### src/rtl/instr_fetch_buffer_if.sv
// Fetch-stage bundle: hazard/redirect controls, instruction-memory port and
// the IF/ID buffer outputs. The fetch stage uses 'slave'; its environment uses 'master'.
interface instr_fetch_buffer_if #(
  parameter int PC_W    = 16,
  parameter int INSTR_W = 16
);
  logic               in_hz;
  logic               in_pc_src;
  logic [PC_W-1:0]    in_branch_target;
  logic [INSTR_W-1:0] in_imem_data;
  logic [PC_W-1:0]    out_imem_addr;
  logic               out_imem_en;
  logic [INSTR_W-1:0] out_buf;
  logic               out_buf_valid;
  logic [PC_W-1:0]    out_buf_pc;
  logic [7:0]         out_flush_cnt;

  modport slave (
    input  in_hz, in_pc_src, in_branch_target, in_imem_data,
    output out_imem_addr, out_imem_en, out_buf, out_buf_valid, out_buf_pc, out_flush_cnt
  );

  modport master (
    output in_hz, in_pc_src, in_branch_target, in_imem_data,
    input  out_imem_addr, out_imem_en, out_buf, out_buf_valid, out_buf_pc, out_flush_cnt
  );
endinterface

### src/rtl/instr_fetch_buffer.sv
// Instruction fetch stage with IF/ID buffer: drives a synchronous instruction
// memory, honours hazard stalls and branch redirects, counts flushes.
module instr_fetch_buffer #(
  parameter int              PC_W      = 16,
  parameter int              INSTR_W   = 16,
  parameter logic [PC_W-1:0] RESET_PC  = 16'h0000,
  parameter logic [INSTR_W-1:0] NOP_INSTR = 16'h0000
) (
  input logic                   CLOCK,
  input logic                   in_rst,
  instr_fetch_buffer_if.slave   bus
);

  localparam logic [1:0] S_RESET    = 2'd0;
  localparam logic [1:0] S_RUN      = 2'd1;
  localparam logic [1:0] S_STALL    = 2'd2;
  localparam logic [1:0] S_REDIRECT = 2'd3;

  logic [1:0]         state_q,   state_d;
  logic [PC_W-1:0]    addr_q,    addr_d;
  logic               en_q,      en_d;
  logic [INSTR_W-1:0] buf_q,     buf_d;
  logic               valid_q,   valid_d;
  logic [PC_W-1:0]    buf_pc_q,  buf_pc_d;
  logic [7:0]         flush_q,   flush_d;
  logic               pending_q, pending_d;

  always_comb begin
    state_d   = state_q;
    addr_d    = addr_q;
    en_d      = en_q;
    buf_d     = buf_q;
    valid_d   = valid_q;
    buf_pc_d  = buf_pc_q;
    flush_d   = flush_q;
    pending_d = pending_q;
    case (state_q)
      S_RESET: begin
        state_d   = S_RUN;
        en_d      = 1'b1;
        addr_d    = RESET_PC;
        pending_d = 1'b1;
      end
      S_RUN, S_STALL, S_REDIRECT: begin
        // Redirect wins over stall; the wrong-path word on the memory bus is dropped.
        if (bus.in_pc_src) begin
          state_d   = S_REDIRECT;
          addr_d    = bus.in_branch_target;
          buf_d     = NOP_INSTR;
          valid_d   = 1'b0;
          flush_d   = (flush_q == 8'hFF) ? flush_q : flush_q + 8'd1;
          pending_d = 1'b1;
        end else if (bus.in_hz) begin
          state_d = S_STALL;
        end else begin
          state_d = S_RUN;
          if (pending_q) begin
            buf_d    = bus.in_imem_data;
            valid_d  = 1'b1;
            buf_pc_d = addr_q;
          end
          addr_d    = addr_q + 1'b1;
          pending_d = 1'b1;
        end
      end
      default: state_d = S_RESET;
    endcase
  end

  always_ff @(posedge CLOCK or negedge in_rst) begin
    if (!in_rst) begin
      state_q   <= S_RESET;
      addr_q    <= RESET_PC;
      en_q      <= 1'b0;
      buf_q     <= NOP_INSTR;
      valid_q   <= 1'b0;
      buf_pc_q  <= '0;
      flush_q   <= 8'd0;
      pending_q <= 1'b0;
    end else begin
      state_q   <= state_d;
      addr_q    <= addr_d;
      en_q      <= en_d;
      buf_q     <= buf_d;
      valid_q   <= valid_d;
      buf_pc_q  <= buf_pc_d;
      flush_q   <= flush_d;
      pending_q <= pending_d;
    end
  end

  assign bus.out_imem_addr = addr_q;
  assign bus.out_imem_en   = en_q;
  assign bus.out_buf       = buf_q;
  assign bus.out_buf_valid = valid_q;
  assign bus.out_buf_pc    = buf_pc_q;
  assign bus.out_flush_cnt = flush_q;

endmodule

### src/flat_wrapper.sv
// flat-port wrapper written by rule: the top's interface ports become plain ports
module instr_fetch_buffer_flat 
#(
  parameter int              PC_W      = 16,
  parameter int              INSTR_W   = 16,
  parameter logic [PC_W-1:0] RESET_PC  = 16'h0000,
  parameter logic [INSTR_W-1:0] NOP_INSTR = 16'h0000
)
  (CLOCK, in_rst, bus_in_hz, bus_in_pc_src, bus_in_branch_target, bus_in_imem_data, bus_out_imem_addr, bus_out_imem_en, bus_out_buf, bus_out_buf_valid, bus_out_buf_pc, bus_out_flush_cnt);
  instr_fetch_buffer_if #(.PC_W(PC_W), .INSTR_W(INSTR_W)) bus_i ();
  input logic CLOCK;
  input logic in_rst;
  input wire logic [$bits(bus_i.in_hz)-1:0] bus_in_hz;
  input wire logic [$bits(bus_i.in_pc_src)-1:0] bus_in_pc_src;
  input wire logic [$bits(bus_i.in_branch_target)-1:0] bus_in_branch_target;
  input wire logic [$bits(bus_i.in_imem_data)-1:0] bus_in_imem_data;
  output wire logic [$bits(bus_i.out_imem_addr)-1:0] bus_out_imem_addr;
  output wire logic [$bits(bus_i.out_imem_en)-1:0] bus_out_imem_en;
  output wire logic [$bits(bus_i.out_buf)-1:0] bus_out_buf;
  output wire logic [$bits(bus_i.out_buf_valid)-1:0] bus_out_buf_valid;
  output wire logic [$bits(bus_i.out_buf_pc)-1:0] bus_out_buf_pc;
  output wire logic [$bits(bus_i.out_flush_cnt)-1:0] bus_out_flush_cnt;
  assign bus_i.in_hz = bus_in_hz;
  assign bus_i.in_pc_src = bus_in_pc_src;
  assign bus_i.in_branch_target = bus_in_branch_target;
  assign bus_i.in_imem_data = bus_in_imem_data;
  assign bus_out_imem_addr = bus_i.out_imem_addr;
  assign bus_out_imem_en = bus_i.out_imem_en;
  assign bus_out_buf = bus_i.out_buf;
  assign bus_out_buf_valid = bus_i.out_buf_valid;
  assign bus_out_buf_pc = bus_i.out_buf_pc;
  assign bus_out_flush_cnt = bus_i.out_flush_cnt;
  instr_fetch_buffer #(.PC_W(PC_W), .INSTR_W(INSTR_W), .RESET_PC(RESET_PC), .NOP_INSTR(NOP_INSTR)) u_core (.CLOCK(CLOCK), .in_rst(in_rst), .bus(bus_i));
endmodule
### config.mk
export PLATFORM = ihp-sg13g2
export DESIGN_NAME = instr_fetch_buffer_flat
export DESIGN_NICKNAME = d
export VERILOG_FILES = /design/src/rtl/instr_fetch_buffer_if.sv /design/src/rtl/instr_fetch_buffer.sv /design/src/flat_wrapper.sv
export SDC_FILE = /design/constraint.sdc
export NUM_CORES = 1
export LEC_CHECK = 0
export ABC_CLOCK_PERIOD_IN_PS = 1500
export BUFFER_PORTS_ARGS = -buffer_cell sg13g2_buf_2
export CORE_MARGIN = 24
export CORE_UTILIZATION = 50
export DETAILED_ROUTE_END_ITERATION = 16
export PLACE_DENSITY = 0.79
export RECOVER_POWER = 25
export SLEW_MARGIN = 20
export SYNTH_ARGS = -nofsm -noshare
export SYNTH_HDL_FRONTEND = slang
export SYNTH_SLANG_ARGS = --single-unit
### constraint.sdc
create_clock -name CLOCK -period 1.5 [get_ports CLOCK]
set_clock_uncertainty 0.2 [all_clocks]
set_input_delay 0.075 -clock CLOCK [delete_from_list [all_inputs] [get_ports CLOCK]]
set_output_delay 0.075 -clock CLOCK [all_outputs]
set_load 0.005 [all_outputs]
[Yosys cells after proc, flatten, opt, wreduce, memory -nomap -nowiden]
Cells that the tools add are included.
Operators by class
  multiplexer cells: 15
  add/sub/neg operators: 2
  bitwise operators: 3
  reduce and logical (&&, ||, !) cells: 6
  equality and inequality tests: 6
Operators by type and width (number)
  $mux W16: 5
  $pmux W16 S2: 1
  $add A16 B1 Y16 const B: 1
  $add A8 B1 Y8 const B: 1
  $eq A8 B8 Y1 const B: 1
  $reduce_and A3 Y1: 2
  $mux W1: 5
  $eq A2 B2 Y1 const B: 2
  $mux W2: 2
  $pmux W2 S2: 1
  $reduce_and A4 Y1: 1
  $ne A3 B3 Y1 const B: 1
  $not A1 Y1: 3
  $reduce_or A3 Y1: 1
  $eq A2 B1 Y1 const B: 1
  $logic_not A2 Y1: 1
  $ne A2 B1 Y1 const B: 1
  $pmux W1 S2: 1
  $reduce_bool A2 Y1: 1
Storage, ports and cells
  output and inout bits: 58
  bits of input ports: 36
  register bits after elaboration: 61
  logic and storage cells: 40

[Longest topological paths before layout]
Gate-level depths: netlist (run 1).
  depth after elaboration: 4
  mapped depth: 6
  depth with buffers taken out: 4

[Least setup slack after synthesis (run 1)]
No wires, ideal clock.
  path kind: flip-flop to flip-flop
  start point: register u_core.flush_q[0], in the netlist u_core.bus.out_flush_cnt[0]
  end point: register u_core.flush_q[6], in the netlist u_core.bus.out_flush_cnt[6]
  stages on the path, launching flop included: 5
  buffers on the path: 0
  setup time: 0.122 ns
  clock period less this slack: 1.188 ns
  setup slack: 0.312 ns
  data required time: 1.178 ns
  data arrival time: 0.866 ns
  path through: dfrbpq_1 -> and4_1 -> nor2b_1 -> and3_1 -> mux2_1
On the way
  word-level cells in the longest chain between the ends: 3
  elaborated cells between the ends (all ways): 4
  classes of those cells: 1 x add/sub; 1 x eq/ne; 1 x bitwise; 1 x reduce/logical
RTL lines
  from (decl): RTL line instr_fetch_buffer.sv:25  | logic [7:0] flush_q, flush_d;
  from (signal assigned): RTL line instr_fetch_buffer.sv:87  | flush_q <= flush_d;
  branches (longest 3 deep; another with $add A8 B1 Y8)
Parallel ways; which one is timed is not known.
A chain may end at the register's enable or synchronous reset.

[Worst setup path in the final report (run 1)]
  start point: register u_core.state_q[1]
  end point: register u_core.buf_q[10], in the netlist u_core.bus.out_buf[10]
On the way
  word-level cells in the longest chain between the ends: 3
  elaborated cells between the ends (all ways): 5
  classes of those cells: 3 x eq/ne; 2 x reduce/logical
RTL lines
  from (decl): RTL line instr_fetch_buffer.sv:19  | logic [1:0] state_q, state_d;
  from (signal assigned): RTL line instr_fetch_buffer.sv:81  | state_q <= state_d;
  $eq A2 B1 Y1 or $eq A2 B2 Y1 (tied branches): RTL line instr_fetch_buffer.sv:37  | case (state_q)
  $reduce_or A3 Y1 *: RTL line instr_fetch_buffer.sv:37
  $reduce_and A3 Y1 (no line) *
  to (signal assigned): RTL line instr_fetch_buffer.sv:84  | buf_q <= buf_d;
  to (decl): RTL line instr_fetch_buffer.sv:22  | logic [INSTR_W-1:0] buf_q, buf_d;
Mark *: on every way between the ends. The rest lies on a longest branch, timed or not.

==> impl_metrics.py, run 1 <==
metrics = {
    "grt": {
        "first_global_vias": 2715,
        "grt_first_pass_wirelength_mm": 19.1,
        "grt-ovfl-total": 0,
        "grt_max_degree": 17,
        "antenna_found_initial": 0,
        "track_usage": 0.0785,
    },
    "yosys": {
        "synth_top_cell_area_share": 0.583,
        "yosys.area_share.simple": 0.195,
        "synth_mux_area_frac": 0.0637,
        "synth.distinct_cells": 28,
        "synth-xor-area-share": 0.0283,
        "synth_area_leaders": "dfrbpq_1 58%, mux2_1 6.4%, nand2_1 5.7%, o21ai_1 5.7%, and4_1 3.4%",
        "netlist_instances": 272,
        "syn_avg_cell_area_um2": 18.9,
        "synth_comb_area_leader": "simple AND/OR/NAND/NOR gates",
        "synth_area_leader_cell": "dfrbpq_1",
        "synthMostInstantiatedCell": "dfrbpq_1",
        "synth-seq-area-share": 0.583,
        "yosysWarningCount": 1,
        "synth-compound-area-share": 0.0980,
        "ys_seq_elements": 61,
        "synth_commonest_cells": "61 x dfrbpq_1, 40 x nand2_1, 32 x o21ai_1",
        "synth_flop_cell": "dfrbpq_1",
        "netlist_area_mm2": 0.00513,
        "syn-num-nets": 308,
    },
    "clocking": {
        "clkSlewWorstSetupHoldPaths_ns": 0.03,
        "cts_tree": "done",
        "clk_latency_ns": 0.33,
        "clk_path_buf_depth": 2,
        "cts_buffers": 17,
        "root_buffer": "buf_4",
        "htree_num_levels": 4,
        "cts_sinks": 61,
    },
    "die": {
        "start_util": 0.515,
        "core_mm2": 0.00995,
        "die_height_um": 149,
        "dieWidth_um": 149,
        "well_tap_count": 0,
        "io_pins": 94,
        "die_area_mm2": 0.0223,
        "rows": 26,
    },
    "placed_design": {
        "globalplace.congestion": 0.547,
        "io_buffers": 93,
        "dp_hpwl_mm": 8.84,
        "place_ws_ns": 0.170,
    },
    "sta": {
        "hold_viol": 0,
        "worstMarginPinSlew_ns": 0.299,
        "fin_setup_tns_ns": 0,
        "setup-violations-final": 0,
        "report.final.slew_viol_count": 0,
        "relSlewSlack": 0.881,
        "fin_crit_ns": 1.37,
        "rsz0062_at_grt": "no",
        "fin_ws_ns": 0.129,
        "fmax_ghz": 0.729,
        "final.period_utilization": 0.914,
        "drv_fanout": 1,
    },
    "setup_path": {
        "worst-r2r-cell-count": 5,
        "r2r-end": "u_core.bus.out_buf[10]",
        "timing.rr.start": "u_core.state_q[1]",
        "r2r_slack_ns": 0.13,
        "worst_ep_required_time_ns": 1.49,
        "crit_type": "reg2reg",
        "path_cells": "o21ai_1, buf_1, buf_1, nand2_1, o21ai_1",
        "startpoint": "u_core.state_q[1]",
        "cp_slowest_stage_delay_ns": 0.27,
        "crit_family": "compound AO/OA/AOI/OAI gates",
        "cp-start-kind": "flop",
        "cp_data_arrival_time_ns": 1.36,
        "critPathCaptureType": "flop",
        "slowest_stage": "o21ai_1",
        "cp_max_fo": 8,
        "cp_num_buf_inv": 2,
    },
    "outcome": {
        "status": "finished, violations left",
        "violations": "max-fanout violations",
    },
    "finish": {
        "nFillCells": 426,
        "area_delta_synth_final_pct": 39.1,
        "n_antenna_cell": 0,
        "final_nets": 477,
        "drive_above_1_share": 0.260,
    },
    "routing": {
        "drt-vias-per-instance": 5.92,
        "wl_mm": 12.6,
        "via_count": 2618,
        "wire_per_inst_um": 28.4,
        "remaining_drc_errors": 0,
        "drtIter0Drc": 191,
        "drtPass1Iterations": 4,
        "ant_nets": 0,
    },
    "power_and_ir_drop": {
        "powerDensity_mw_per_mm2": 638,
        "p_leak_nw": 240,
        "p_total_mw": 4.55,
        "vdd.ir_drop.worst_mv": 4.08,
    },
    "worst_hold_path": {
        "hp-start": "bus_in_imem_data[8]",
        "min_path_type": "in2reg",
        "worstHoldEndpoint": "u_core.bus.out_buf[8]",
        "min_path_cells": 4,
    },
    "flow_run": {
        "maxCapViolCount": 0,
    },
}
[per-stage QoR]
step | utilization | std cells | area, um2 | hold WS (ns)
2_1_floorplan | - | 272 | 5130 | -0.0607
5_1_grt | 0.717 | 442 | 7130 | 0.0660
3_3_place_gp | 0.613 | 383 | 6100 | 0.0349
3_5_place_dp | 0.613 | 383 | 6100 | 0.0422
4_1_cts | 0.718 | 442 | 7150 | 0.0643
6_report | 0.717 | 442 | 7130 | 0.0849
[cells by family after synthesis]
| logic type | after synthesis |
|---|---|
| muxes | 18 |
| DFF | 61 |
| xor gates and xnor gates | 10 |
| and+or+nand+nor | 107 |
| buffers and inverters | 22 |
| AOI/OAI and AO/OA | 54 |
[flip-flops by register name, indices dropped and copies added, names as in the netlist]
signal                    flops
u_core.bus.out_buf           16
u_core.bus.out_imem_addr     16
u_core.bus.out_imem_en        1
u_core.bus.out_buf_valid      1
u_core.bus.out_buf_pc        16
u_core.bus.out_flush_cnt      8
u_core.pending_q              1
u_core.state_q                2
[layout by cell type, fill, tap and decap left out]
cell,instances
buf_2,94
dfrbpq_1,61
nand2_1,40
dlygate4sd3_1,39
o21ai_1,32
buf_1,32
a21oi_1,18
mux2_1,18
buf_8,16
nor3_1,14
and4_1,12
inv_1,10
xnor2_1,8
nand3_1,7
or2_1,6
nor2_1,4
and2_1,4
nand2b_1,4
nand4_1,3
nor2b_1,3
and3_1,3
a21o_1,3
nor4_1,2
xor2_1,2
nor2_2,1
or2_2,1
nand3b_1,1
nor4_2,1
nor3_2,1
a22oi_1,1
buf_4,1
[worst reg2reg max path: stages, from the launching register on]
cell,delay [ns]
dfrbpq_1,0.19
o21ai_1,0.27
buf_1,0.17
buf_1,0.18
nand2_1,0.11
o21ai_1,0.12
[layout make-up]
class / instances / area [um2] / area share
flip-flops and latches: 61 / 2990 / 0.419
multi-input cells: 189 / 1980 / 0.277
repair buffers: 165 / 1720 / 0.241
clock buffers: 17 / 392 / 0.0549
inverters: 7 / 38.1 / 0.00534
clock inverters: 3 / 16.3 / 0.00229
[worst max path at each step]
stage,to,slack (ns),depth (start not counted)
finish,u_core.bus.out_buf[10],0.13,5
global route,u_core.bus.out_imem_addr[14],0.05,5
CTS,u_core.bus.out_imem_addr[8],0.06,5
detailed placement,u_core.bus.out_buf[11],0.17,5
global placement,u_core.bus.out_buf[13],0.21,5
floorplan,u_core.bus.out_flush_cnt[6],0.31,4
[routing by layer]
metal | GRT usage | wire length, um
Metal2 | 0.194 | 6420
Metal5 | 0 | 19
Metal4 | 0 | 467
Metal3 | 0.128 | 5660
[report_power, final]
part | switching [mW] | internal, mW | total, mW
Clock | 0.453 | 0.808 | 1.26
Sequential | 0.160 | 2.51 | 2.67
Combinational | 0.258 | 0.362 | 0.619
[timing repair]
item / 4_1_cts / 5_1_grt
hold buffers: 39 / 0
setup buffers: 0 / 0
endpoints found under the hold margin: 56 / 0
resized for setup: 0 / 2
endpoints found under the setup margin: 0 / 3
Note: power is estimated with default switching activity, not from simulation.
==> run 2, diff against run 1 <==
==> constraint.sdc (replaced) <==
create_clock -name CLOCK -period 1.5 [get_ports CLOCK]
set_clock_uncertainty 0.2 [all_clocks]
set_input_delay 0.225 -clock CLOCK [delete_from_list [all_inputs] [get_ports CLOCK]]
set_output_delay 0.225 -clock CLOCK [all_outputs]
set_load 0.005 [all_outputs]
==> impl_metrics.py, run 2 (synthesis gave the netlist of run 1 again) <==
metrics = {
    "sta": {
        "fin_setup_tns_ns": 0,
        "drv_fanout": 1,
        "report.final.slew_viol_count": 0,
        "relSlewSlack": 0.861,
        "final.period_utilization": 0.950,
        "rsz0062_at_grt": "no",
        "hold_ws_ns": 0.0554,
        "setup-violations-final": 0,
        "worstMarginPinSlew_ns": 0.350,
        "fmax_ghz": 0.702,
        "fin_crit_ns": 1.42,
        "hold_viol": 0,
    },
    "grt": {
        "grt_first_pass_wirelength_mm": 18.4,
        "grt-ovfl-total": 0,
        "antenna_found_initial": 0,
        "first_global_vias": 2673,
        "track_usage": 0.0764,
        "grt_max_degree": 17,
    },
    "finish": {
        "fin_util": 0.712,
        "n_antenna_cell": 0,
        "mostFrequentLayoutCells": "93 x buf_2, 61 x dfrbpq_1, 40 x nand2_1, 36 x buf_1, 34 x dlygate4sd3_1",
        "nFillCells": 429,
        "drive_above_1_share": 0.256,
        "final_nets": 476,
        "register_area_mm2": 0.00299,
        "area_delta_synth_final_pct": 38.2,
        "fin_cells": 441,
        "layout_commonest_cell": "buf_2",
        "stdcell_area_mm2": 0.00709,
        "multi_input_area_mm2": 0.00197,
    },
    "routing": {
        "drt-vias-per-instance": 5.88,
        "via_count": 2593,
        "drtIter0Drc": 177,
        "ant_nets": 0,
        "remaining_drc_errors": 0,
        "drtPass1Iterations": 4,
        "wl_mm": 12.1,
        "wire_per_inst_um": 27.4,
    },
    "clocking": {
        "htree_num_levels": 4,
        "cts_tree": "done",
        "cts_buffers": 17,
        "clkSlewWorstSetupHoldPaths_ns": 0.03,
        "root_buffer": "buf_4",
        "cts_sinks": 61,
        "clk_latency_ns": 0.33,
        "clk_path_buf_depth": 2,
    },
    "die": {
        "die_height_um": 149,
        "dieWidth_um": 149,
        "well_tap_count": 0,
        "io_pins": 94,
        "core_mm2": 0.00995,
        "start_util": 0.515,
        "die_area_mm2": 0.0223,
        "rows": 26,
    },
    "setup_path": {
        "startpoint": "bus_in_hz",
        "timing.rr.start": "u_core.state_q[1]",
        "worst_ep_required_time_ns": 1.50,
        "cp_max_fo": 7,
        "cp-start-kind": "input port",
        "crit_type": "in2reg",
        "cp_data_arrival_time_ns": 1.43,
        "critPathCaptureType": "flop",
    },
    "placed_design": {
        "post-place-cells": 386,
        "io_buffers": 93,
        "dp_hpwl_mm": 8.84,
        "placed_area_mm2": 0.00613,
        "globalplace.congestion": 0.548,
    },
    "worst_hold_path": {
        "min_path_type": "in2reg",
        "hp-start": "bus_in_pc_src",
    },
    "outcome": {
        "status": "finished, violations left",
        "violations": "max-fanout violations",
    },
    "power_and_ir_drop": {
        "powerDensity_mw_per_mm2": 640,
        "p_leak_nw": 239,
        "vdd.ir_drop.worst_mv": 5.41,
    },
    "flow_run": {
        "maxCapViolCount": 0,
    },
}
## run 2: cell count changes in the layout (fill, tap and decap cells not counted)
cell	delta
dlygate4sd3_1	-5
buf_1	+4
buf_2	-1
buf_8	+1
nor2_1	+1
nor2_2	-1
or2_1	+1
or2_2	-1
## run 2: final cells by class
type	count	share of cell area
inverter	7	0.00537
multi-input combinational	189	0.278
clock buffer	17	0.0553
sequential	61	0.421
clock inverter	3	0.00230
timing repair buffer	164	0.237
## run 2: path summary, 6_finish.rpt
kind | to | slack [ns] | depth (start not counted)
hold reg to reg | u_core.bus.out_buf[0] | 0.09 | 2
hold / removal | u_core.bus.out_imem_addr[15] | 0.06 | 4
min in group asynchronous | u_core.bus.out_buf_pc[15] | 0.36 | 2
setup / recovery | u_core.bus.out_imem_addr[9] | 0.08 | 7
setup reg to reg | u_core.bus.out_buf[11] | 0.17 | 6
max in group asynchronous | u_core.bus.out_buf_pc[0] | 0.30 | 4
## run 2: per-stage QoR
step                total power [mW]  setup WS (ns)
finish                          4.54         0.0754
global route                    4.74         0.0232
CTS                             4.57         0.0772
detailed placement              3.25          0.123
global placement                3.22          0.154
floorplan                       2.89          0.309
## run 2: repair_timing
item,in CTS,in global routing
hold endpoints to repair,36,0
gates resized for setup,0,1
hold buffers,34,0
setup endpoints to repair,0,1
setup buffers,0,1
## run 2: power by group
group	switching (mW)	total (mW)	internal, mW
registers	0.153	2.66	2.51
logic	0.261	0.618	0.357
clock network	0.449	1.26	0.808
total	0.863	4.54	3.67
## run 2: critical path: stages
cell	delay, ns
dlygate4sd3_1	0.36
buf_2	0.11
nand3b_1	0.18
buf_1	0.11
nor4_1	0.22
xnor2_1	0.14
a21oi_1	0.08
## run 2: routing by layer
metal,vias to the layer above,track usage,routed length [um]
Metal1,1346,-,-
Metal2,1167,0.186,5940
Metal3,80,0.126,5770
Metal4,0,0,375
Metal5,-,0,0
==> run 3, diff against run 2 <==
--- a/config.mk
+++ b/config.mk
@@ -10,7 +10,7 @@
 export CORE_MARGIN = 24
 export CORE_UTILIZATION = 50
 export DETAILED_ROUTE_END_ITERATION = 16
-export PLACE_DENSITY = 0.79
+export PLACE_DENSITY = 0.84
 export RECOVER_POWER = 25
 export SLEW_MARGIN = 20
 export SYNTH_ARGS = -nofsm -noshare
==> impl_metrics.py, run 3 (synthesis gave the netlist of run 1 again) <==
metrics = {
    "power_and_ir_drop": {
        "p_leak_nw": 241,
        "p_switching_uw": 875,
        "powerDensity_mw_per_mm2": 646,
        "p_sw_frac": 0.192,
        "power_frac_seq": 0.587,
        "share_comb_of_total_power": 0.134,
        "vdd.ir_drop.worst_mv": 5.56,
        "p_clk_frac": 0.279,
        "p_int_mw": 3.67,
    },
    "clocking": {
        "cts_setup_buffers": 0,
        "cts_sinks": 61,
        "ctsHoldBuffers": 34,
        "clkSlewWorstSetupHoldPaths_ns": 0.03,
        "htree_num_levels": 4,
        "cts_buffers": 17,
        "clk_path_buf_depth": 2,
        "cts_tree": "done",
        "cts.repair.resized": 0,
        "root_buffer": "buf_4",
        "clk_latency_ns": 0.33,
    },
    "grt": {
        "grt_max_degree": 17,
        "first_global_vias": 2671,
        "track_usage": 0.0764,
        "antenna_found_initial": 0,
        "grt_first_pass_wirelength_mm": 18.5,
        "grt-ovfl-total": 0,
    },
    "setup_path": {
        "worst-r2r-cell-count": 6,
        "r2r_slack_ns": 0.10,
        "cp-start-kind": "input port",
        "timing.rr.start": "u_core.state_q[0]",
        "r2r-end": "u_core.bus.out_buf[0]",
        "crit_type": "in2reg",
        "cp_data_arrival_time_ns": 1.45,
        "worst_ep_required_time_ns": 1.48,
        "cp_max_fo": 7,
        "critPathCaptureType": "flop",
    },
    "finish": {
        "final_nets": 471,
        "drive_above_1_share": 0.257,
        "mostFrequentLayoutCells": "93 x buf_2, 61 x dfrbpq_1, 40 x nand2_1, 34 x dlygate4sd3_1",
        "stdcell_area_mm2": 0.00704,
        "layout_commonest_cell": "buf_2",
        "n_antenna_cell": 0,
        "area_delta_synth_final_pct": 37.2,
    },
    "sta": {
        "rsz0062_at_grt": "no",
        "fin_crit_ns": 1.47,
        "setup-violations-final": 0,
        "hold_viol": 0,
        "report.final.slew_viol_count": 0,
        "fin_setup_tns_ns": 0,
        "drv_fanout": 1,
        "final.period_utilization": 0.980,
        "fin_ws_ns": 0.0301,
        "fmax_ghz": 0.680,
        "worstMarginPinSlew_ns": 0.350,
        "relSlewSlack": 0.860,
    },
    "routing": {
        "remaining_drc_errors": 0,
        "wire_per_inst_um": 27.9,
        "via_count": 2594,
        "ant_nets": 0,
        "drtIter0Drc": 209,
        "drt-vias-per-instance": 5.95,
        "drtPass1Iterations": 4,
        "wl_mm": 12.2,
    },
    "die": {
        "die_area_mm2": 0.0223,
        "start_util": 0.515,
        "core_mm2": 0.00995,
        "well_tap_count": 0,
        "io_pins": 94,
        "die_height_um": 149,
        "dieWidth_um": 149,
        "rows": 26,
    },
    "placed_design": {
        "dp_hpwl_mm": 8.96,
        "globalplace.congestion": 0.564,
        "io_buffers": 93,
        "placed_area_mm2": 0.00608,
        "place_ws_ns": 0.136,
    },
    "flow_run": {
        "maxCapViolCount": 0,
    },
    "worst_hold_path": {
        "worstHoldEndpoint": "u_core.bus.out_imem_addr[14]",
        "min_path_type": "in2reg",
        "hp-start": "bus_in_pc_src",
        "min_path_cells": 4,
    },
    "outcome": {
        "status": "finished, violations left",
        "violations": "max-fanout violations",
    },
}
==> run 3: cell types whose count changed in the layout (fill, tap and decap cells not counted) <==
cell / delta
buf_1: -4
buf_8: -1
==> run 3: cell type report <==
class	count	area [um2]
timing repair buffer	159	1630
fill	441	2920
inverter	7	38.1
sequential	61	2990
clock inverter	3	16.3
multi-input combinational	189	1970
clock buffer	17	392
==> run 3: metal layers <==
metal | GRT usage | up-vias | wire length, um
Metal3 | 0.120 | 83 | 5400
Metal5 | 0 | - | 18
Metal2 | 0.193 | 1180 | 6310
Metal4 | 0.00125 | 3 | 425
Metal1 | - | 1328 | -
==> run 3: per-stage QoR <==
stage,util,total power [mW],instances,hold WS [ns]
final,0.707,4.54,436,0.0357
after floorplan,-,2.89,272,0.0709
after global placement,0.611,3.22,382,0.0742
after global routing,0.707,4.74,436,0.0191
after detailed placement,0.611,3.25,382,0.0835
after CTS,0.708,4.57,436,0.0308
==> run 3: how the worst max path moves through the flow <==
stage | from | endpoint | cells after the start
after floorplan | bus_in_pc_src | u_core.bus.out_buf[10] | 5
after detailed placement | bus_in_hz | u_core.bus.out_imem_addr[8] | 6
final | bus_in_hz | u_core.bus.out_buf[0] | 7
after CTS | bus_in_hz | u_core.bus.out_imem_addr[8] | 7
after global placement | bus_in_hz | u_core.bus.out_imem_addr[8] | 6
after global routing | bus_in_hz | u_core.bus.out_imem_addr[14] | 7
==> run 3: power groups by stage <==
stage | clock network, mW | registers, mW | logic, mW
final | 1.27 | 2.67 | 0.609
after global placement | 0 | 2.67 | 0.549
after CTS | 1.28 | 2.67 | 0.620
after detailed placement | 0 | 2.69 | 0.561
after floorplan | 0 | 2.65 | 0.236
after global routing | 1.36 | 2.70 | 0.676
==> run 3: worst max-delay path, cell delays in order <==
cell           delay [ns]
dlygate4sd3_1        0.36
buf_2                0.12
nor4_2               0.18
buf_1                0.19
buf_1                0.17
nand2_1              0.11
o21ai_1              0.09
